This design was run with modified .lib files in place of the original ASAP7 PDK's. Gate delays, capacitances and power were changed (see the excerpt below), so these are not the results of the original ASAP7. The PDK's .lef, .gds and wire RC files are unchanged.

$ cat config.mk
export PLATFORM = asap7
export DESIGN_NAME = escalar_seq
export DESIGN_NICKNAME = d
export VERILOG_FILES = /design/src/rtl/escalar_seq.sv
export SDC_FILE = /design/constraint.sdc
export NUM_CORES = 1
export LEC_CHECK = 0
export BUFFER_PORTS_ARGS = -buffer_cell BUFx2_ASAP7_75t_R
export CORE_MARGIN = 1
export CORE_UTILIZATION = 56
export CORNER = WC
export DETAILED_ROUTE_END_ITERATION = 10
export PLACE_DENSITY = 0.86
export SYNTH_ARGS = -nofsm -noshare
export SYNTH_HDL_FRONTEND = slang
export SYNTH_SLANG_ARGS = --single-unit
export WC_NLDM_LIB_FILES = /design/modified/asap7sc7p5t_AO_RVT_SS_nldm_211120.lib /design/modified/asap7sc7p5t_INVBUF_RVT_SS_nldm_220122.lib /design/modified/asap7sc7p5t_OA_RVT_SS_nldm_211120.lib /design/modified/asap7sc7p5t_SIMPLE_RVT_SS_nldm_211120.lib /design/modified/asap7sc7p5t_SEQ_RVT_SS_nldm_220123.lib
$ cat constraint.sdc
# times in ps, capacitances in fF
create_clock -name clk -period 1300 [get_ports clk]
set_input_delay 195 -clock clk [delete_from_list [all_inputs] [get_ports clk]]
set_output_delay 195 -clock clk [all_outputs]
set_load 2 [all_outputs]
$ cat src/rtl/escalar_seq.sv
// escalar_seq: DIM x DIM signed matrix times signed scalar, one element per
// RD/MUL/WR pass through a single 8x8 multiplier. Define ESCALAR_SAT_EN to saturate.
module escalar_seq #(
  parameter int DIM    = 5,
  parameter int ADDR_W = 5
) (
  input  logic              clk,
  input  logic              rst_n,
  input  logic              start,
  input  logic [7:0]        escalar,
  input  logic [ADDR_W-1:0] src_base,
  input  logic [ADDR_W-1:0] dst_base,
  output logic              mem_rd,
  output logic              mem_wr,
  output logic [ADDR_W-1:0] mem_addr,
  input  logic [7:0]        mem_rdata,
  output logic [7:0]        mem_wdata,
  output logic              busy,
  output logic              done,
  output logic              overflow
);

  localparam int E     = DIM * DIM;
  localparam int IDX_W = (E > 1) ? $clog2(E) : 1;
  localparam logic [IDX_W-1:0] LAST = IDX_W'(E - 1);

  typedef enum logic [2:0] {
    IDLE,
    RD,
    MUL,
    WR,
    FIN
  } state_t;

  state_t              state;
  logic [IDX_W-1:0]    idx;
  logic [IDX_W-1:0]    idx_nxt;
  logic [7:0]          esc_q;
  logic [ADDR_W-1:0]   src_q;
  logic [ADDR_W-1:0]   dst_q;
  logic signed [15:0]  prod;
  logic                elem_ovf;
  logic [7:0]          res;

  assign idx_nxt = idx + IDX_W'(1);

  // element product, 8-bit fit check and the byte to write back
  always_comb begin
    prod     = $signed(mem_rdata) * $signed(esc_q);
    elem_ovf = ~((&prod[15:7]) | ~(|prod[15:7]));
`ifdef ESCALAR_SAT_EN
    if (elem_ovf)
      res = (prod > 16'sd0) ? 8'h7F : 8'h80;
    else
      res = prod[7:0];
`else
    res = prod[7:0];
`endif
  end

  // sequencer: state, index, captured operands and registered memory strobes
  always_ff @(posedge clk) begin
    if (!rst_n) begin
      state     <= IDLE;
      idx       <= '0;
      esc_q     <= '0;
      src_q     <= '0;
      dst_q     <= '0;
      mem_rd    <= 1'b0;
      mem_wr    <= 1'b0;
      mem_addr  <= '0;
      mem_wdata <= '0;
      busy      <= 1'b0;
      done      <= 1'b0;
      overflow  <= 1'b0;
    end else begin
      unique case (state)
        IDLE: begin
          if (start) begin
            esc_q    <= escalar;
            src_q    <= src_base;
            dst_q    <= dst_base;
            idx      <= '0;
            overflow <= 1'b0;
            busy     <= 1'b1;
            mem_rd   <= 1'b1;
            mem_addr <= src_base;
            state    <= RD;
          end
        end
        RD: begin
          mem_rd   <= 1'b0;
          mem_addr <= '0;
          state    <= MUL;
        end
        MUL: begin
          overflow  <= overflow | elem_ovf;
          mem_wr    <= 1'b1;
          mem_addr  <= dst_q + ADDR_W'(idx);
          mem_wdata <= res;
          state     <= WR;
        end
        WR: begin
          mem_wr    <= 1'b0;
          mem_wdata <= '0;
          if (idx == LAST) begin
            mem_addr <= '0;
            busy     <= 1'b0;
            done     <= 1'b1;
            state    <= FIN;
          end else begin
            idx      <= idx_nxt;
            mem_rd   <= 1'b1;
            mem_addr <= src_q + ADDR_W'(idx_nxt);
            state    <= RD;
          end
        end
        FIN: begin
          done  <= 1'b0;
          state <= IDLE;
        end
        default: state <= IDLE;
      endcase
    end
  end

endmodule

$ cat asap7_excerpts/config.mk
# From asap7/config.mk (excerpt)
# The design's config.mk overrides what is set with ?=.
export DONT_USE_CELLS          = *x1p*_ASAP7* *xp*_ASAP7*
export DONT_USE_CELLS          += SDF* ICG*
export IO_PLACER_H             ?= M4
export IO_PLACER_V             ?= M5
export MIN_ROUTING_LAYER       ?= M2
export MIN_CLK_ROUTING_LAYER   ?= M4
export MAX_ROUTING_LAYER       ?= M7
$ cat asap7_excerpts/tech.lef
# From asap7/lef/asap7_tech_1x_201209.lef (excerpt)
LAYER M1
  TYPE ROUTING ;
  DIRECTION VERTICAL ;
  PITCH 0.036 ;
  WIDTH 0.018 ;
END M1
LAYER M2
  TYPE ROUTING ;
  DIRECTION HORIZONTAL ;
  WIDTH 0.018 ;
  PITCH 0.045 0.036 ;
END M2
LAYER M3
  TYPE ROUTING ;
  DIRECTION VERTICAL ;
  PITCH 0.036 ;
  WIDTH 0.018 ;
END M3
LAYER M4
  TYPE ROUTING ;
  DIRECTION HORIZONTAL ;
  PITCH 0.048 ;
  WIDTH 0.024 ;
END M4
LAYER M5
  TYPE ROUTING ;
  DIRECTION VERTICAL ;
  PITCH 0.048 ;
  WIDTH 0.024 ;
END M5
LAYER M6
  TYPE ROUTING ;
  DIRECTION HORIZONTAL ;
  PITCH 0.064 ;
  WIDTH 0.032 ;
END M6
LAYER M7
  TYPE ROUTING ;
  DIRECTION VERTICAL ;
  PITCH 0.064 ;
  WIDTH 0.032 ;
  TYPE ROUTING ;
  DIRECTION VERTICAL ;
END M7
# From asap7/lef/asap7sc7p5t_28_R_1x_220121a.lef (excerpt)
SITE asap7sc7p5t
  CLASS CORE ;
  SIZE 0.054 BY 0.270 ;
END asap7sc7p5t
$ cat asap7_excerpts/setRC.tcl
# From asap7/setRC.tcl (excerpt)
# kohm/um and fF/um, for estimates until the routed wires are extracted.
set_layer_rc -layer M2 -resistance 4.62311E-02 -capacitance 1.84542E-01
set_layer_rc -layer M3 -resistance 3.63251E-02 -capacitance 1.53955E-01
set_layer_rc -layer M4 -resistance 2.03083E-02 -capacitance 1.89434E-01
set_layer_rc -layer M5 -resistance 1.93005E-02 -capacitance 1.71593E-01
set_layer_rc -layer M6 -resistance 1.18619E-02 -capacitance 1.76146E-01
set_layer_rc -layer M7 -resistance 1.25311E-02 -capacitance 1.47030E-01
set_wire_rc -signal -resistance 3.23151E-02 -capacitance 1.73323E-01
set_wire_rc -clock -resistance 5.13971E-02 -capacitance 1.44549E-01
$ cat asap7_excerpts/modified/cells.lib
/* modified .lib: these are not the original PDK's values */
/* An excerpt, not the whole library; the values are the modified ones that the flow read. It holds,
   for a selection of cell families, the type with the most total area after synthesis (run 1). It
   also covers part of the worst setup path after layout (run 1). Delay tables are given for some
   arcs of that path, cut to the rows and columns near its slews and loads. Of an arc's conditions,
   only those that set its delay on the path are kept. Further tables are examples, with their first
   few index points only. All files have the units and conditions of the first. Other cells,
   attributes and tables are omitted. */
/* /design/modified/asap7sc7p5t_AO_RVT_SS_nldm_211120.lib (modified) */
library (asap7sc7p5t_AO_RVT_SS_nldm_211120) {
  delay_model : table_lookup;
  capacitive_load_unit (1,ff);
  leakage_power_unit : "1pW";
  time_unit : "1ps";
  voltage_unit : "1V";
  nom_voltage : 0.63;
  lu_table_template (delay_template_7x7_x1) {
    variable_1 : input_net_transition;
    variable_2 : total_output_net_capacitance;
  }
  cell (AO21x1_ASAP7_75t_R) {
    area : 0.08748;
    leakage_power () {
      value : 1164.77;
    }
    pin (Y) {
      direction : output;
      function : "(A1 * A2) + (B)";
      max_capacitance : 46.08;
    }
    pin (A1) {
      direction : input;
      capacitance : 0.504216;
    }
    pin (A2) {
      direction : input;
      capacitance : 0.517687;
    }
    pin (B) {
      direction : input;
      capacitance : 0.518558;
    }
  }
  cell (AO32x1_ASAP7_75t_R) {
    area : 0.11664;
    pin (Y) {
      direction : output;
      function : "(A1 * A2 * A3) + (B1 * B2)";
      max_capacitance : 46.08;
      timing () {
        related_pin : "A2";
        timing_sense : positive_unate;
        timing_type : combinational;
        when : "(A1 * A3 * B1 * !B2)";
        cell_rise (delay_template_7x7_x1) {
          index_1 ("20, 40");
          index_2 ("0.72, 1.44, 2.88");
          values ( \
            "38.0366, 44.1709, 54.8617", \
            "43.158, 49.3167, 60.0151" \
          );
        }
      }
    }
    pin (A1) {
      direction : input;
      capacitance : 0.457638;
    }
    pin (A2) {
      direction : input;
      capacitance : 0.375197;
    }
    pin (A3) {
      direction : input;
      capacitance : 0.422531;
    }
    pin (B1) {
      direction : input;
      capacitance : 0.407084;
    }
    pin (B2) {
      direction : input;
      capacitance : 0.365632;
    }
  }
}
/* /design/modified/asap7sc7p5t_INVBUF_RVT_SS_nldm_220122.lib (modified) */
library (asap7sc7p5t_INVBUF_RVT_SS_nldm_211120) {
  lu_table_template (delay_template_7x7_x1) {
    variable_1 : input_net_transition;
    variable_2 : total_output_net_capacitance;
  }
  cell (BUFx2_ASAP7_75t_R) {
    area : 0.0729;
    leakage_power () {
      value : 1999.05;
    }
    pin (Y) {
      direction : output;
      function : "A";
      max_capacitance : 92.16;
      timing () {
        related_pin : "A";
        timing_sense : positive_unate;
        timing_type : combinational;
        cell_rise (delay_template_7x7_x1) {
          index_1 ("5, 10, 20");
          index_2 ("1.44, 2.88, 5.76");
          values ( \
            "32.9496, 40.1015, 53.1433", \
            "35.5107, 42.6946, 55.6022", \
            "40.361, 47.48, 60.5339" \
          );
        }
      }
    }
    pin (A) {
      direction : input;
      capacitance : 0.430525;
    }
  }
  cell (INVx1_ASAP7_75t_R) {
    area : 0.04374;
    leakage_power () {
      value : 487.939;
    }
    pin (Y) {
      direction : output;
      function : "!A";
      max_capacitance : 46.08;
      timing () {
        related_pin : "A";
        timing_sense : negative_unate;
        timing_type : combinational;
        cell_rise (delay_template_7x7_x1) {
          index_1 ("20, 40, 80, 160");
          index_2 ("0.72, 1.44, 2.88, 5.76, 11.52");
          values ( \
            "13.5369, 17.8256, 26.0909, 42.456, 75.1923", \
            "17.9493, 23.8753, 32.8462, 49.2587, 81.8954", \
            "23.7896, 32.0413, 44.4324, 62.7793, 95.5175", \
            "31.1591, 42.5963, 59.91, 85.6365, 122.682" \
          );
        }
      }
    }
    pin (A) {
      direction : input;
      capacitance : 0.491951;
    }
  }
}
/* /design/modified/asap7sc7p5t_OA_RVT_SS_nldm_211120.lib (modified) */
library (asap7sc7p5t_OA_RVT_SS_nldm_211120) {
  lu_table_template (delay_template_7x7_x1) {
    variable_1 : input_net_transition;
    variable_2 : total_output_net_capacitance;
  }
  cell (OA211x2_ASAP7_75t_R) {
    area : 0.11664;
    leakage_power () {
      value : 2761.01;
    }
    pin (Y) {
      direction : output;
      function : "(A1 * B * C) + (A2 * B * C)";
      max_capacitance : 92.16;
    }
    pin (A1) {
      direction : input;
      capacitance : 0.330338;
    }
    pin (A2) {
      direction : input;
      capacitance : 0.351424;
    }
    pin (B) {
      direction : input;
      capacitance : 0.266408;
    }
    pin (C) {
      direction : input;
      capacitance : 0.273864;
    }
  }
  cell (OAI21x1_ASAP7_75t_R) {
    area : 0.11664;
    pin (Y) {
      direction : output;
      function : "(!A1 * !A2) + (!B)";
      max_capacitance : 46.08;
      timing () {
        related_pin : "B";
        timing_sense : negative_unate;
        timing_type : combinational;
        when : "(!A1 * A2)";
        cell_rise (delay_template_7x7_x1) {
          index_1 ("20, 40");
          index_2 ("1.44, 2.88");
          values ( \
            "15.1326, 19.6543", \
            "20.1895, 26.2283" \
          );
        }
      }
    }
    pin (A1) {
      direction : input;
      capacitance : 0.750615;
    }
    pin (A2) {
      direction : input;
      capacitance : 0.638288;
    }
    pin (B) {
      direction : input;
      capacitance : 0.852319;
    }
  }
}
/* /design/modified/asap7sc7p5t_SIMPLE_RVT_SS_nldm_211120.lib (modified) */
library (asap7sc7p5t_SIMPLE_RVT_SS_nldm_211120) {
  lu_table_template (delay_template_7x7_x1) {
    variable_1 : input_net_transition;
    variable_2 : total_output_net_capacitance;
  }
  power_lut_template (power_template_7x7_x1) {
    variable_1 : input_transition_time;
    variable_2 : total_output_net_capacitance;
  }
  cell (AND2x2_ASAP7_75t_R) {
    area : 0.08748;
    leakage_power () {
      value : 3026.34;
    }
    pin (Y) {
      direction : output;
      function : "(A * B)";
      max_capacitance : 92.16;
      timing () {
        related_pin : "A";
        timing_sense : positive_unate;
        timing_type : combinational;
        cell_rise (delay_template_7x7_x1) {
          index_1 ("80, 160, 320");
          index_2 ("1.44, 2.88, 5.76");
          values ( \
            "51.0474, 57.7079, 69.3172", \
            "63.2171, 70.1818, 82.0553", \
            "79.318, 86.9251, 99.3503" \
          );
        }
      }
    }
    pin (A) {
      direction : input;
      capacitance : 0.478821;
    }
    pin (B) {
      direction : input;
      capacitance : 0.524715;
    }
  }
  cell (FAx1_ASAP7_75t_R) {
    area : 0.20412;
    leakage_power () {
      value : 3535.11;
    }
    pin (CON) {
      direction : output;
      function : "(!A * !B) + (!A * !CI) + (!B * !CI)";
      max_capacitance : 46.08;
      internal_power () {
        related_pin : "CI";
        when : "(!A * B)";
        rise_power (power_template_7x7_x1) {
          index_1 ("5, 10, 20");
          index_2 ("0.72, 1.44");
          values ( \
            "0.144347, 0.144861", \
            "0.143467, 0.144355", \
            "0.141232, 0.142338" \
          );
        }
      }
    }
    pin (SN) {
      direction : output;
      function : "(A * B * !CI) + (A * !B * CI) + (!A * B * CI) + (!A * !B * !CI)";
      max_capacitance : 46.08;
      timing () {
        related_pin : "B";
        timing_sense : non_unate;
        timing_type : combinational;
        cell_fall (delay_template_7x7_x1) {
          index_1 ("10, 20, 40");
          index_2 ("0.72, 1.44, 2.88, 5.76, 11.52");
          values ( \
            "64.3017, 88.7439, 137.062, 232.385, 422.61", \
            "67.067, 91.7084, 140.399, 235.681, 426.047", \
            "73.306, 97.8299, 146.262, 241.778, 432.491" \
          );
        }
      }
    }
    pin (A) {
      direction : input;
      capacitance : 1.21062;
    }
    pin (B) {
      direction : input;
      capacitance : 1.32463;
    }
    pin (CI) {
      direction : input;
      capacitance : 1.00519;
    }
  }
  cell (NAND2x1_ASAP7_75t_R) {
    area : 0.08748;
    leakage_power () {
      value : 1305.47;
    }
    pin (Y) {
      direction : output;
      function : "(!A) + (!B)";
      max_capacitance : 46.08;
      timing () {
        related_pin : "A";
        timing_sense : negative_unate;
        timing_type : combinational;
        cell_rise (delay_template_7x7_x1) {
          index_1 ("5, 10");
          index_2 ("0.72, 1.44");
          values ( \
            "19.4741, 25.6491", \
            "21.6132, 27.8412" \
          );
        }
      }
    }
    pin (A) {
      direction : input;
      capacitance : 0.897152;
    }
    pin (B) {
      direction : input;
      capacitance : 0.896711;
    }
  }
  cell (NOR2x1_ASAP7_75t_R) {
    area : 0.08748;
    leakage_power () {
      value : 1271.38;
    }
    pin (Y) {
      direction : output;
      function : "(!A * !B)";
      max_capacitance : 46.08;
      timing () {
        related_pin : "A";
        timing_sense : negative_unate;
        timing_type : combinational;
        cell_rise (delay_template_7x7_x1) {
          index_1 ("5, 10, 20");
          index_2 ("0.72, 1.44, 2.88");
          values ( \
            "13.6658, 18.2229, 27.2376", \
            "15.2653, 19.8562, 28.9079", \
            "18.0342, 22.6594, 31.7662" \
          );
        }
      }
    }
    pin (A) {
      direction : input;
      capacitance : 0.658143;
    }
    pin (B) {
      direction : input;
      capacitance : 0.668958;
    }
  }
  cell (OR2x2_ASAP7_75t_R) {
    area : 0.08748;
    leakage_power () {
      value : 2156.09;
    }
    pin (Y) {
      direction : output;
      function : "(A) + (B)";
      max_capacitance : 92.16;
    }
    pin (A) {
      direction : input;
      capacitance : 0.397349;
    }
    pin (B) {
      direction : input;
      capacitance : 0.40893;
    }
  }
  cell (OR5x1_ASAP7_75t_R) {
    area : 0.11664;
    pin (Y) {
      direction : output;
      function : "(A) + (B) + (C) + (D) + (E)";
      max_capacitance : 46.08;
      timing () {
        related_pin : "C";
        timing_sense : positive_unate;
        timing_type : combinational;
        cell_fall (delay_template_7x7_x1) {
          index_1 ("10, 20");
          index_2 ("0.72, 1.44");
          values ( \
            "60.7648, 67.0693", \
            "62.4149, 68.7031" \
          );
        }
      }
    }
    pin (A) {
      direction : input;
      capacitance : 0.405769;
    }
    pin (B) {
      direction : input;
      capacitance : 0.365181;
    }
    pin (C) {
      direction : input;
      capacitance : 0.363883;
    }
    pin (D) {
      direction : input;
      capacitance : 0.364958;
    }
    pin (E) {
      direction : input;
      capacitance : 0.396203;
    }
  }
  cell (XNOR2x2_ASAP7_75t_R) {
    area : 0.16038;
    leakage_power () {
      value : 2951.96;
    }
    pin (Y) {
      direction : output;
      function : "(A * B) + (!A * !B)";
      max_capacitance : 92.16;
      internal_power () {
        related_pin : "B";
        when : "!A";
        rise_power (power_template_7x7_x1) {
          index_1 ("5, 10");
          index_2 ("1.44, 2.88, 5.76");
          values ( \
            "0.307429, 0.311815, 0.316061", \
            "0.304616, 0.30891, 0.313172" \
          );
        }
      }
    }
    pin (A) {
      direction : input;
      capacitance : 0.965344;
    }
    pin (B) {
      direction : input;
      capacitance : 0.918906;
    }
  }
  cell (XOR2x1_ASAP7_75t_R) {
    area : 0.17496;
    pin (Y) {
      direction : output;
      function : "(A * !B) + (!A * B)";
      max_capacitance : 46.08;
      timing () {
        related_pin : "B";
        timing_sense : positive_unate;
        timing_type : combinational;
        when : "!A";
        cell_fall (delay_template_7x7_x1) {
          index_1 ("80, 160, 320");
          index_2 ("0.72, 1.44, 2.88");
          values ( \
            "66.6847, 70.6694, 77.0412", \
            "84.2246, 88.4312, 95.1773", \
            "106.756, 111.464, 118.851" \
          );
        }
      }
    }
    pin (A) {
      direction : input;
      capacitance : 1.50611;
    }
    pin (B) {
      direction : input;
      capacitance : 1.51434;
    }
  }
}
/* /design/modified/asap7sc7p5t_SEQ_RVT_SS_nldm_220123.lib (modified) */
library (asap7sc7p5t_SEQ_RVT_SS_nldm_220123) {
  lu_table_template (delay_template_7x7) {
    variable_1 : input_net_transition;
    variable_2 : total_output_net_capacitance;
  }
  power_lut_template (passive_power_template_7x1) {
    variable_1 : input_transition_time;
  }
  cell (DFFHQNx1_ASAP7_75t_R) {
    area : 0.2916;
    leakage_power () {
      value : 3714.92;
    }
    pin (QN) {
      direction : output;
      function : "IQN";
      max_capacitance : 46.08;
      timing () {
        related_pin : "CLK";
        timing_sense : non_unate;
        timing_type : rising_edge;
        cell_fall (delay_template_7x7) {
          index_1 ("40, 80");
          index_2 ("2.88, 5.76");
          values ( \
            "146.705, 173.955", \
            "161.899, 189.146" \
          );
        }
      }
    }
    pin (CLK) {
      direction : input;
      capacitance : 0.437705;
      internal_power () {
        when : "(!D * !QN)";
        fall_power (passive_power_template_7x1) {
          index_1 ("5, 10, 20");
          values ( \
            "0.38812, 0.386311, 0.382788" \
          );
        }
      }
    }
    pin (D) {
      direction : input;
      capacitance : 0.514231;
    }
    ff (IQN,IQNN) {
      clocked_on : "CLK";
      next_state : "!D";
    }
  }
}
The following results are with the modified .lib, not the original.
# The excerpt's cells in the synthesized netlist (run 1)
[synth_cell_usage] cell_type="DFFHQNx1" n=44 total_area_um2=12.830
[synth_cell_usage] cell_type="FAx1" n=49 total_area_um2=10.002
[synth_cell_usage] cell_type="XNOR2x2" n=34 total_area_um2=5.453
[synth_cell_usage] cell_type="INVx1" n=105 total_area_um2=4.593
[synth_cell_usage] cell_type="AND2x2" n=51 total_area_um2=4.461
[synth_cell_usage] cell_type="BUFx2" n=60 total_area_um2=4.374
[synth_cell_usage] cell_type="OA211x2" n=32 total_area_um2=3.732
[synth_cell_usage] cell_type="NAND2x1" n=40 total_area_um2=3.499
[synth_cell_usage] cell_type="NOR2x1" n=23 total_area_um2=2.012
[synth_cell_usage] cell_type="AO21x1" n=19 total_area_um2=1.662
[synth_cell_usage] cell_type="OR2x2" n=18 total_area_um2=1.575
[synth_cell_usage] cell_type="OAI21x1" n=6 total_area_um2=0.700
[synth_cell_usage] cell_type="XOR2x1" n=3 total_area_um2=0.525
[synth_cell_usage] cell_type="OR5x1" n=2 total_area_um2=0.233
[synth_cell_usage] cell_type="AO32x1" n=1 total_area_um2=0.117
[synth_cell_usage] cell_type="types not in the excerpt (21)" n=115 total_area_um2=14.099
[synth_cell_usage] cell_type="all cells" n=602 total_area_um2=69.867

# Slew, load and delay along the final worst setup path (run 1)
# Extracted parasitics: loads include the wires, and delays are computed at the effective capacitance, not at the whole load.
[layout_launch] path_kind="reg2reg" launch_clock_arrival_ps=115.7
[layout_path_arcs] cell_type="DFFHQNx1" pins="CLK -> QN" edges="rise -> fall" wire_delay_in_ps=0.0 input_slew_ps=57.4 fanout=4 output_load_fF=3.52 arc_delay_ps=159.3 t_out_ps=275.0
[layout_path_arcs] cell_type="INVx1" pins="A -> Y" edges="fall -> rise" wire_delay_in_ps=0.3 input_slew_ps=88.8 fanout=10 output_load_fF=7.66 arc_delay_ps=75.6 t_out_ps=350.9
[layout_path_arcs] cell_type="AND2x2" pins="A -> Y" edges="rise -> rise" wire_delay_in_ps=1.2 input_slew_ps=113.1 fanout=1 output_load_fF=1.36 arc_delay_ps=55.7 t_out_ps=407.7
[layout_path_arcs] cell_type="FAx1" pins="B -> SN" edges="rise -> fall" wire_delay_in_ps=0.1 input_slew_ps=23.1 fanout=1 output_load_fF=0.65 arc_delay_ps=65.5 t_out_ps=473.3
[layout_path_arcs] cell_type="INVx1" pins="A -> Y" edges="fall -> rise" wire_delay_in_ps=0.1 input_slew_ps=42.2 fanout=1 output_load_fF=1.05 arc_delay_ps=21.0 t_out_ps=494.4
[layout_path_arcs] cell_type="FAx1" pins="CI -> SN" edges="rise -> fall" wire_delay_in_ps=0.1 input_slew_ps=24.2 fanout=1 output_load_fF=0.60 arc_delay_ps=63.7 t_out_ps=558.1
[layout_path_arcs] cell_type="INVx1" pins="A -> Y" edges="fall -> rise" wire_delay_in_ps=0.0 input_slew_ps=40.1 fanout=1 output_load_fF=1.35 arc_delay_ps=23.2 t_out_ps=581.3
[layout_path_arcs] cell_type="FAx1" pins="B -> SN" edges="rise -> fall" wire_delay_in_ps=0.1 input_slew_ps=26.8 fanout=1 output_load_fF=0.59 arc_delay_ps=64.8 t_out_ps=646.2
[layout_path_arcs] cell_type="INVx1" pins="A -> Y" edges="fall -> rise" wire_delay_in_ps=0.0 input_slew_ps=39.5 fanout=1 output_load_fF=1.35 arc_delay_ps=23.0 t_out_ps=669.2
[layout_path_arcs] cell_type="FAx1" pins="B -> SN" edges="rise -> fall" wire_delay_in_ps=0.1 input_slew_ps=26.7 fanout=5 output_load_fF=5.00 arc_delay_ps=209.4 t_out_ps=878.7
[layout_path_arcs] cell_type="XOR2x1" pins="B -> Y" edges="fall -> fall" wire_delay_in_ps=0.7 input_slew_ps=189.0 fanout=2 output_load_fF=1.93 arc_delay_ps=94.9 t_out_ps=974.3
[layout_path_arcs] cell_type="AO22x1" pins="B2 -> Y" edges="fall -> fall" wire_delay_in_ps=0.1 input_slew_ps=89.7 fanout=1 output_load_fF=0.99 arc_delay_ps=62.8 t_out_ps=1037.2
[layout_path_arcs] cell_type="OAI21x1" pins="B -> Y" edges="fall -> rise" wire_delay_in_ps=0.1 input_slew_ps=22.9 fanout=2 output_load_fF=1.81 arc_delay_ps=17.0 t_out_ps=1054.3
[layout_path_arcs] cell_type="MAJx2" pins="C -> Y" edges="rise -> rise" wire_delay_in_ps=0.1 input_slew_ps=42.4 fanout=2 output_load_fF=1.40 arc_delay_ps=47.3 t_out_ps=1101.8
[layout_path_arcs] cell_type="AO32x1" pins="A2 -> Y" edges="rise -> rise" wire_delay_in_ps=0.1 input_slew_ps=25.2 fanout=2 output_load_fF=2.21 arc_delay_ps=51.2 t_out_ps=1153.1
[layout_path_arcs] cell_type="XNOR2x2" pins="B -> Y" edges="rise -> fall" wire_delay_in_ps=0.2 input_slew_ps=43.6 fanout=1 output_load_fF=0.52 arc_delay_ps=71.9 t_out_ps=1225.2
[layout_path_arcs] cell_type="OR5x1" pins="C -> Y" edges="fall -> fall" wire_delay_in_ps=0.0 input_slew_ps=17.5 fanout=1 output_load_fF=0.66 arc_delay_ps=61.5 t_out_ps=1286.7
[layout_path_arcs] cell_type="AND3x2" pins="C -> Y" edges="fall -> fall" wire_delay_in_ps=0.1 input_slew_ps=22.1 fanout=1 output_load_fF=0.58 arc_delay_ps=33.9 t_out_ps=1320.6
[layout_capture] arrival_time_ps=1320.7 required_ps=1421.1 path_slack_ps=100.4

The following results are with the modified .lib, not the original.
==> impl_metrics.json, run 1 <==
{
  "cpLargestDelayFamily": "adder cells",
  "p_total_w": 0.000188,
  "ys_top_cells_by_area": "DFFHQNx1, FAx1, XNOR2x2",
  "routabilityCongestion": 0.555,
  "post_cts_resized": 0,
  "ys_ff_latch": 44,
  "synth_top_area_share_pct": 18.4,
  "cp_max_fo": 10,
  "io_pins": 47,
  "vias": 4526,
  "yosysWarningCount": 1,
  "startpoint_type": "register",
  "clockBufferDepth": 2,
  "cp_num_buf_inv": 4,
  "yosys.area.top_type": "DFFHQNx1",
  "grt_pass1_vias": 4542,
  "num_antenna_cells": 0,
  "required_ps": 1421,
  "cts_post_setup_buffers_inserted": 0,
  "nets": 669,
  "hold_viol": 0,
  "setup-violations-final": 0,
  "syn_to_final_growth_pct": 2.92,
  "post-route-period-util_pct": 92.3,
  "port_buffers": 46,
  "synth_ff_type": "DFFHQNx1",
  "die_w_um": 13.2,
  "grtUsageTotal_pct": 8.54,
  "holdCritPathClass": "in2reg",
  "drt-pass1-iter-count": 4,
  "rsz0062_at_grt": "no",
  "drive_above_1_share_pct": 40.5,
  "cts-root-buf": "BUFx4",
  "drv_slew": 0,
  "num_rows": 41,
  "drt-initial-drc-count": 170,
  "leakage_nw": 913,
  "relSlewSlack_pct": 8.30,
  "drv_cap": 0,
  "synthArstFlopShare_pct": 0,
  "ys_top_cells_by_count": "INVx1, BUFx2, AND2x2, FAx1, DFFHQNx1",
  "power_density_nw_per_um2": 2610,
  "setup_tns_ps": 0,
  "worst_pin_slew_ps": 293,
  "netlist_area_um2": 69.9,
  "syn_nets": 680,
  "wl_per_cell_um": 1.73,
  "holdBufCountCts": 0,
  "worstSetupPathType": "reg2reg",
  "drc_errors": 0,
  "cts_tree": "built",
  "core_um2": 123,
  "crit_chain": "INVx1 > AND2x2 > FAx1 > INVx1 > FAx1 > INVx1 > FAx1 > INVx1 > FAx1 > XOR2x1 > AO22x1 > OAI21x1 > MAJx2 > AO32x1 > XNOR2x2 > OR5x1 > AND3x2",
  "die-area_um2": 173,
  "grt_pass1_wl_mm": 2.03,
  "dp_hpwl_um": 967,
  "crit_arrival_ps": 1321,
  "synth_cell_types": 36,
  "ys_seq_area_share_pct": 18.4,
  "cp_slowest_cell": "FAx1",
  "post_synth.cell_area_avg_um2": 0.116,
  "wirelength_mm": 1.17,
  "synthCells": 602,
  "fin_crit_ps": 1200,
  "ant_nets": 0,
  "die_h_um": 13.2,
  "grt_overflow": 0,
  "grt_max_degree": 39,
  "critPathCaptureType": "register",
  "ir_drop_mv": 1.67,
  "path_clk_slew_ps": 58,
  "slowest_delay_ps": 209,
  "htree_levels": 2,
  "post-synth-top-count-cell": "INVx1",
  "initial_core_util_pct": 56.7,
  "skew_ps": 8.06,
  "cts_sinks": 44,
  "avgViaCountPerCell": 6.72,
  "cts_buffers": 5,
  "worstSkewPairLatency_ps": 116,
  "fmax_ghz": 0.834,
  "status": "completed"
}
[state kept, by name, summed over array words and instances (netlist names), 3 cells and up]
register	cells
src_q	5
esc_q	8
mem_wdata	8
state	3
dst_q	5
idx	5
mem_addr	5
[power by group]
part	leakage, nW	total, W	switching [W]	internal (W)
Clock	12.2	0.0000180	0.0000115	0.00000640
Combinational	759	0.000133	0.0000598	0.0000720
Sequential	141	0.0000373	0.00000416	0.0000330
Total	913	0.000188	0.0000755	0.000111
[cells by family after synthesis]
kind of cell    after synthesis  share of synthesized area, %
compound gates               96                          15.7
buf+inv                     170                          13.5
simple gates                173                          22.3
flops                        44                          18.4
fa+ha+maj                    59                          16.2
xor+xnor                     60                          13.9
[placed cells by master (no fill, tap or decap), drive strengths merged]
| master | synthesis | final |
|---|---|---|
| INV | 105 | 107 |
| BUF | 65 | 52 |
| AND2 | 51 | 51 |
| FA | 49 | 49 |
| DFFHQN | 44 | 44 |
| NAND2 | 41 | 41 |
| XNOR2 | 38 | 38 |
| OA211 | 32 | 32 |
| NOR2 | 23 | 23 |
| XOR2 | 22 | 22 |
| AO21 | 19 | 19 |
| OR2 | 18 | 18 |
| AND3 | 17 | 17 |
| OA21 | 16 | 16 |
| MAJ | 10 | 10 |
| OR3 | 7 | 7 |
| AND4 | 6 | 6 |
| OAI21 | 6 | 6 |
| AOI21 | 6 | 6 |
| AO221 | 5 | 5 |
| OR4 | 5 | 5 |
| AO22 | 4 | 4 |
| NOR3 | 2 | 2 |
| AO222 | 2 | 2 |
| OAI22 | 2 | 2 |
| OR5 | 2 | 2 |
| AOI211 | 1 | 1 |
| AOI22 | 1 | 1 |
| AO211 | 1 | 1 |
| AO32 | 1 | 1 |
| AND5 | 1 | 1 |
| CKINVDC | 0 | 1 |
[per-layer routing]
metal | GRT usage (%) | vias to the layer above | part of all wire (%) | wire length (um)
M2 | 19.2 | 2485 | 35 | 405
M7 | 0 | - | 0 | 0
M6 | 0 | 0 | 0 | 0
M4 | 2.27 | 24 | 11 | 125
M3 | 18.1 | 292 | 52 | 604
M1 | - | 1725 | - | -
M5 | 1.93 | 0 | 2.7 | 31
[per-stage QoR]
stage               setup WS [ps]  instance area [um^2]  cells  utilization, %  hold slack [ps]
finish                        100                  71.9    674            58.4              111
global route                 37.6                  71.9    674            58.4              105
CTS                           103                  71.9    674            58.4              111
detailed placement           53.7                  70.9    666            57.6              123
global placement             81.0                  70.9    666            57.6              124
floorplan                     139                  69.9    602               -              119
[final cells by class]
type / instances / area (um^2)
flip-flops and latches: 44 / 12.8
multi-input cells: 388 / 47.6
fillers: 588 / 51.2
clock inverters: 3 / 0.510
inverters: 105 / 4.59
clock buffers: 5 / 0.510
well taps: 82 / 2.39
repair buffers: 47 / 3.44
[worst paths after layout]
| kind | startpoint | end | slack, ps | cells past startpoint |
|---|---|---|---|---|
| setup / recovery | esc_q[3] | overflow | 100 | 17 |
| hold / removal | dst_base[3] | dst_q[3] | 111 | 2 |
| setup reg to reg | esc_q[3] | overflow | 100 | 17 |
| hold reg to reg | mem_wdata[5] | mem_wdata[5] | 123 | 2 |
Power figures use the tool's default switching activity.
==> inputs of run 2 (changes only) <==
- CORE_ASPECT_RATIO: not set -> 1.5
- CORE_UTILIZATION: 56 -> 55
- PLACE_DENSITY: 0.86 -> 0.85
- clock period: 1300 -> 1470 ps (I/O delays scaled with it)
The following results are with the modified .lib, not the original.
==> impl_metrics.json, run 2 (synthesis results as in run 1) <==
{
  "setup_tns_ps": 0,
  "drv_slew": 0,
  "wl_m2_um": 350,
  "r2r_slack_ps": 251,
  "grt_pass1_vias": 4547,
  "relSlewSlack_pct": 10.2,
  "power_density_nw_per_um2": 2310,
  "drc_errors": 0,
  "status": "completed",
  "fmax_ghz": 0.820,
  "cts_tree": "built",
  "final_common_cell": "INVx1",
  "routabilityCongestion": 0.570,
  "cp_max_fo": 10,
  "die_w_um": 11.2,
  "holdBufCountCts": 0,
  "ant_nets": 0,
  "htree_levels": 2,
  "io_pins": 47,
  "cts_post_setup_buffers_inserted": 0,
  "grt_max_degree": 39,
  "ir_drop_mv": 0.721,
  "grt_pass1_wl_mm": 2.07,
  "cts-root-buf": "BUFx4",
  "grt_overflow": 0,
  "path_clk_slew_ps": 56,
  "postPlaceCellArea_um2": 71.5,
  "worstSkewPairLatency_ps": 115,
  "cp-endpoint": "overflow",
  "port_buffers": 46,
  "startpoint_type": "register",
  "drt-initial-drc-count": 105,
  "clockBufferDepth": 2,
  "n_fill_cell": 615,
  "stdcell_area_um2": 72.3,
  "core_um2": 123,
  "wl_m4_um": 79,
  "rr_worst_depth": 17,
  "rsz0062_at_grt": "no",
  "cts_sinks": 44,
  "leakage_nw": 914,
  "drv_cap": 0,
  "critPathCaptureType": "register",
  "drive_above_1_share_pct": 40.6,
  "post-route-period-util_pct": 82.9,
  "holdCritPathClass": "reg2reg",
  "post_cts_resized": 0,
  "crit_arrival_ps": 1309,
  "cp-startpoint": "esc_q[3]",
  "dp_hpwl_mm": 1.07,
  "vias": 4517,
  "syn_to_final_growth_pct": 3.44,
  "drt-pass1-iter-count": 4,
  "reg2reg_to": "overflow",
  "worst_pin_slew_ps": 287,
  "wl_per_cell_um": 1.81,
  "regToRegStartpoint": "esc_q[3]",
  "die-area_um2": 177,
  "num_rows": 50,
  "die_h_um": 15.8,
  "worstSetupPathType": "reg2reg",
  "final_cell_mix": "INVx1, AND2x2, FAx1",
  "grtUsageTotal_pct": 9.00,
  "wirelength_mm": 1.25,
  "skew_ps": 6.87,
  "setup-violations-final": 0,
  "num_antenna_cells": 0,
  "dr_wl_m3_um": 783,
  "initial_core_util_pct": 56.7,
  "cts_buffers": 5,
  "nets": 670,
  "reg.largest.list": "esc_q: 8 flops, mem_wdata: 8 flops",
  "avgViaCountPerCell": 6.52,
  "hold_viol": 0,
  "fin_crit_ps": 1219,
  "required_ps": 1560
}
[run 2: changes by cell type in the layout (fill, tap and decap cells not counted)]
cell          delta
CKINVDCx5p33     -1
BUFx3            +1
INVx6            +1
INVx2            +1
INVx5            -1
[run 2: power by group]
part	total [W]	leakage [nW]	internal [W]	switching [W]
registers	0.0000330	141	0.0000291	0.00000376
logic	0.000119	761	0.0000634	0.0000546
clock network	0.0000153	11.7	0.00000531	0.00000993
[run 2: worst min path at each step]
stage                              end         start  cells past startpoint
after global routing      mem_wdata[5]  mem_wdata[5]                      2
after CTS                 mem_wdata[5]  mem_wdata[5]                      2
after global placement    mem_wdata[2]  mem_wdata[2]                      2
final                     mem_wdata[5]  mem_wdata[5]                      2
after floorplan           mem_wdata[2]  mem_wdata[2]                      2
after detailed placement  mem_wdata[2]  mem_wdata[2]                      2
[run 2: per-stage QoR]
step           utilization, %  hold WS (ps)  instances  setup slack, ps  total power, W
2_1_floorplan               -           119        602              283        0.000143
5_1_grt                  58.7           130        693              196        0.000174
3_3_place_gp             58.0           125        685              220        0.000150
6_report                 58.7           126        693              251        0.000167
3_5_place_dp             58.0           126        685              194        0.000152
4_1_cts                  58.7           127        693              264        0.000167
[run 2: metal layers]
metal / part of all wire (%) / GRT usage (%) / up-vias
M7: 0 / 0 / -
M5: 3.0 / 1.94 / 0
M3: 63 / 23.5 / 213
M4: 6.3 / 1.79 / 36
M1: - / - / 1733
M6: 0 / 0 / 0
M2: 28 / 15.2 / 2535
[run 2: critical path, stage by stage (launching register included)]
cell	delay, ps
DFFHQNx1	161
INVx1	71
AND2x2	65
FAx1	64
INVx1	21
FAx1	62
INVx1	23
FAx1	66
INVx1	24
FAx1	225
AOI22x1	59
AO221x1	60
OA211x2	48
AO211x2	40
AND4x1	74
XOR2x1	52
OR5x1	33
AND3x2	46
[run 2: layout make-up]
| cell class | instances | area, um^2 | share of cell area (%) |
|---|---|---|---|
| multi-input cells | 388 | 47.6 | 65.9 |
| repair buffers | 48 | 3.53 | 4.88 |
| clock buffers | 5 | 0.510 | 0.706 |
| flip-flops and latches | 44 | 12.8 | 17.8 |
| inverters | 105 | 4.59 | 6.35 |
| well taps | 100 | 2.92 | 4.03 |
| clock inverters | 3 | 0.262 | 0.363 |
==> inputs of run 3 (changes only) <==
- PLACE_DENSITY: 0.85 -> 0.88
- clock period: 1470 -> 1080 ps (I/O delays scaled with it)
The following results are with the modified .lib, not the original.
==> impl_metrics.json, run 3 (synthesis results as in run 1) <==
{
  "status": "finished with violations",
  "violations": "setup timing",
  "ant_nets": 0,
  "num_rows": 50,
  "rsz0062_at_grt": "yes",
  "die_w_um": 11.2,
  "critPathCaptureType": "register",
  "setup-violations-final": 1,
  "drv_cap": 0,
  "dr_wl_m3_um": 902,
  "skew_ps": 9.07,
  "grtUsageTotal_pct": 9.93,
  "routabilityCongestion": 0.553,
  "n_fill_cell": 507,
  "startpoint_type": "register",
  "initial_core_util_pct": 56.7,
  "grt_overflow": 0,
  "wl_per_cell_um": 1.84,
  "worst_pin_slew_ps": 252,
  "wirelength_mm": 1.42,
  "clockBufferDepth": 2,
  "path_clk_slew_ps": 62,
  "wl_m4_um": 87,
  "relSlewSlack_pct": 21.2,
  "finalWorstSetupSlack_ps": -34.6,
  "drc_errors": 0,
  "num_antenna_cells": 0,
  "required_ps": 1173,
  "post-route-period-util_pct": 103,
  "port_buffers": 46,
  "dp_hpwl_mm": 1.16,
  "drt-pass1-iter-count": 6,
  "pre_cts_ws_ps": -136,
  "wl_m2_um": 395,
  "leakage_nw": 1100,
  "cts_tree": "built",
  "nets": 749,
  "cts_sinks": 44,
  "avgViaCountPerCell": 6.50,
  "drv_slew": 0,
  "regToRegStartpoint": "esc_q[2]",
  "htree_levels": 2,
  "vias": 5015,
  "grt_pass1_wl_mm": 2.29,
  "holdCritPathClass": "in2reg",
  "power_density_nw_per_um2": 3250,
  "fmax_ghz": 0.897,
  "hp-start": "dst_base[2]",
  "cp_max_fo": 7,
  "drive_above_1_share_pct": 48.8,
  "worstSkewPairLatency_ps": 118,
  "core_um2": 123,
  "reg.largest.list": "esc_q: 8 flops, mem_wdata: 8 flops",
  "fin_crit_ps": 1115,
  "cts-root-buf": "BUFx4",
  "syn_to_final_growth_pct": 15.4,
  "cp-startpoint": "esc_q[2]",
  "cts_buffers": 5,
  "worstSetupPathType": "reg2reg",
  "die_h_um": 15.8,
  "drt-initial-drc-count": 104,
  "io_pins": 47,
  "die-area_um2": 177,
  "crit_arrival_ps": 1208,
  "final_common_cell": "INVx1",
  "final_cell_mix": "INVx1, BUFx3, FAx1",
  "hold_viol": 0,
  "ir_drop_mv": 1.22,
  "grt_max_degree": 39,
  "grt_pass1_vias": 5045,
  "fin_util_pct": 65.5
}
## run 3: changes by cell type in the layout (fill, tap and decap cells not counted), sizes merged
| cell | delta |
|---|---|
| BUF | +79 |
| CKINVDC | +2 |
| INV | -2 |
## run 3: final cells by class
| type | instances | area [um^2] | share of cell area [%] |
|---|---|---|---|
| well taps | 100 | 2.92 | 3.62 |
| clock inverters | 3 | 0.773 | 0.958 |
| multi-input cells | 388 | 48.0 | 59.5 |
| flip-flops and latches | 44 | 12.8 | 15.9 |
| inverters | 105 | 4.64 | 5.75 |
| repair buffers | 127 | 11.0 | 13.6 |
| clock buffers | 5 | 0.510 | 0.633 |
## run 3: metal layers
layer | share of wire, % | vias to the layer above | global-route usage (%)
M5 | 2.5 | 0 | 1.85
M2 | 28 | 2814 | 16.8
M6 | 0 | 0 | 0
M7 | 0 | - | 0
M3 | 64 | 275 | 26.4
M4 | 6.1 | 36 | 1.63
M1 | - | 1890 | -
## run 3: report_power, final
part	switching [W]	leakage, nW	internal, W
Sequential	0.00000457	141	0.0000397
Combinational	0.0000838	944	0.000110
Clock	0.0000147	12.9	0.00000822
Total	0.000103	1100	0.000158
## run 3: path summary, 6_finish.rpt
path                  end  slack (ps)  depth (start not counted)
max              overflow         -35                         18
max reg2reg      overflow         -35                         18
min              dst_q[2]          76                          2
min reg2reg  mem_wdata[2]         126                          2
## run 3: repair_timing
item                                    in CTS  in global routing
pin swaps                                   15                 13
endpoints found under the setup margin       1                  1
setup buffers                               14                  4
hold endpoints to repair                     0                  0
resized for setup                            1                  1
hold buffers                                 0                  0
## run 3: worst max-delay path, cell delays in order (launching register included)
cell      delay, ps
DFFHQNx1        130
INVx1            63
BUFx6f           61
AND2x2           39
FAx1             31
INVx1            21
FAx1            107
XOR2x2           80
FAx1            133
INVx1            28
FAx1             39
OAI21x1          20
AO221x1          53
OA211x2          48
AO211x2          40
AND4x2           68
XNOR2x1          47
OR5x1            34
AND3x2           45
## run 3: per-stage QoR
step | instances | cell area (um^2) | setup TNS [ps] | total power (W) | hold slack [ps]
2_1_floorplan | 602 | 70.7 | 0 | 0.000196 | 119
3_3_place_gp | 746 | 77.7 | -132 | 0.000224 | 123
3_5_place_dp | 746 | 77.7 | -189 | 0.000229 | 128
4_1_cts | 768 | 80.2 | -26.1 | 0.000259 | 74.0
5_1_grt | 772 | 80.6 | -80.9 | 0.000272 | 69.4
6_report | 772 | 80.6 | -34.6 | 0.000262 | 76.3
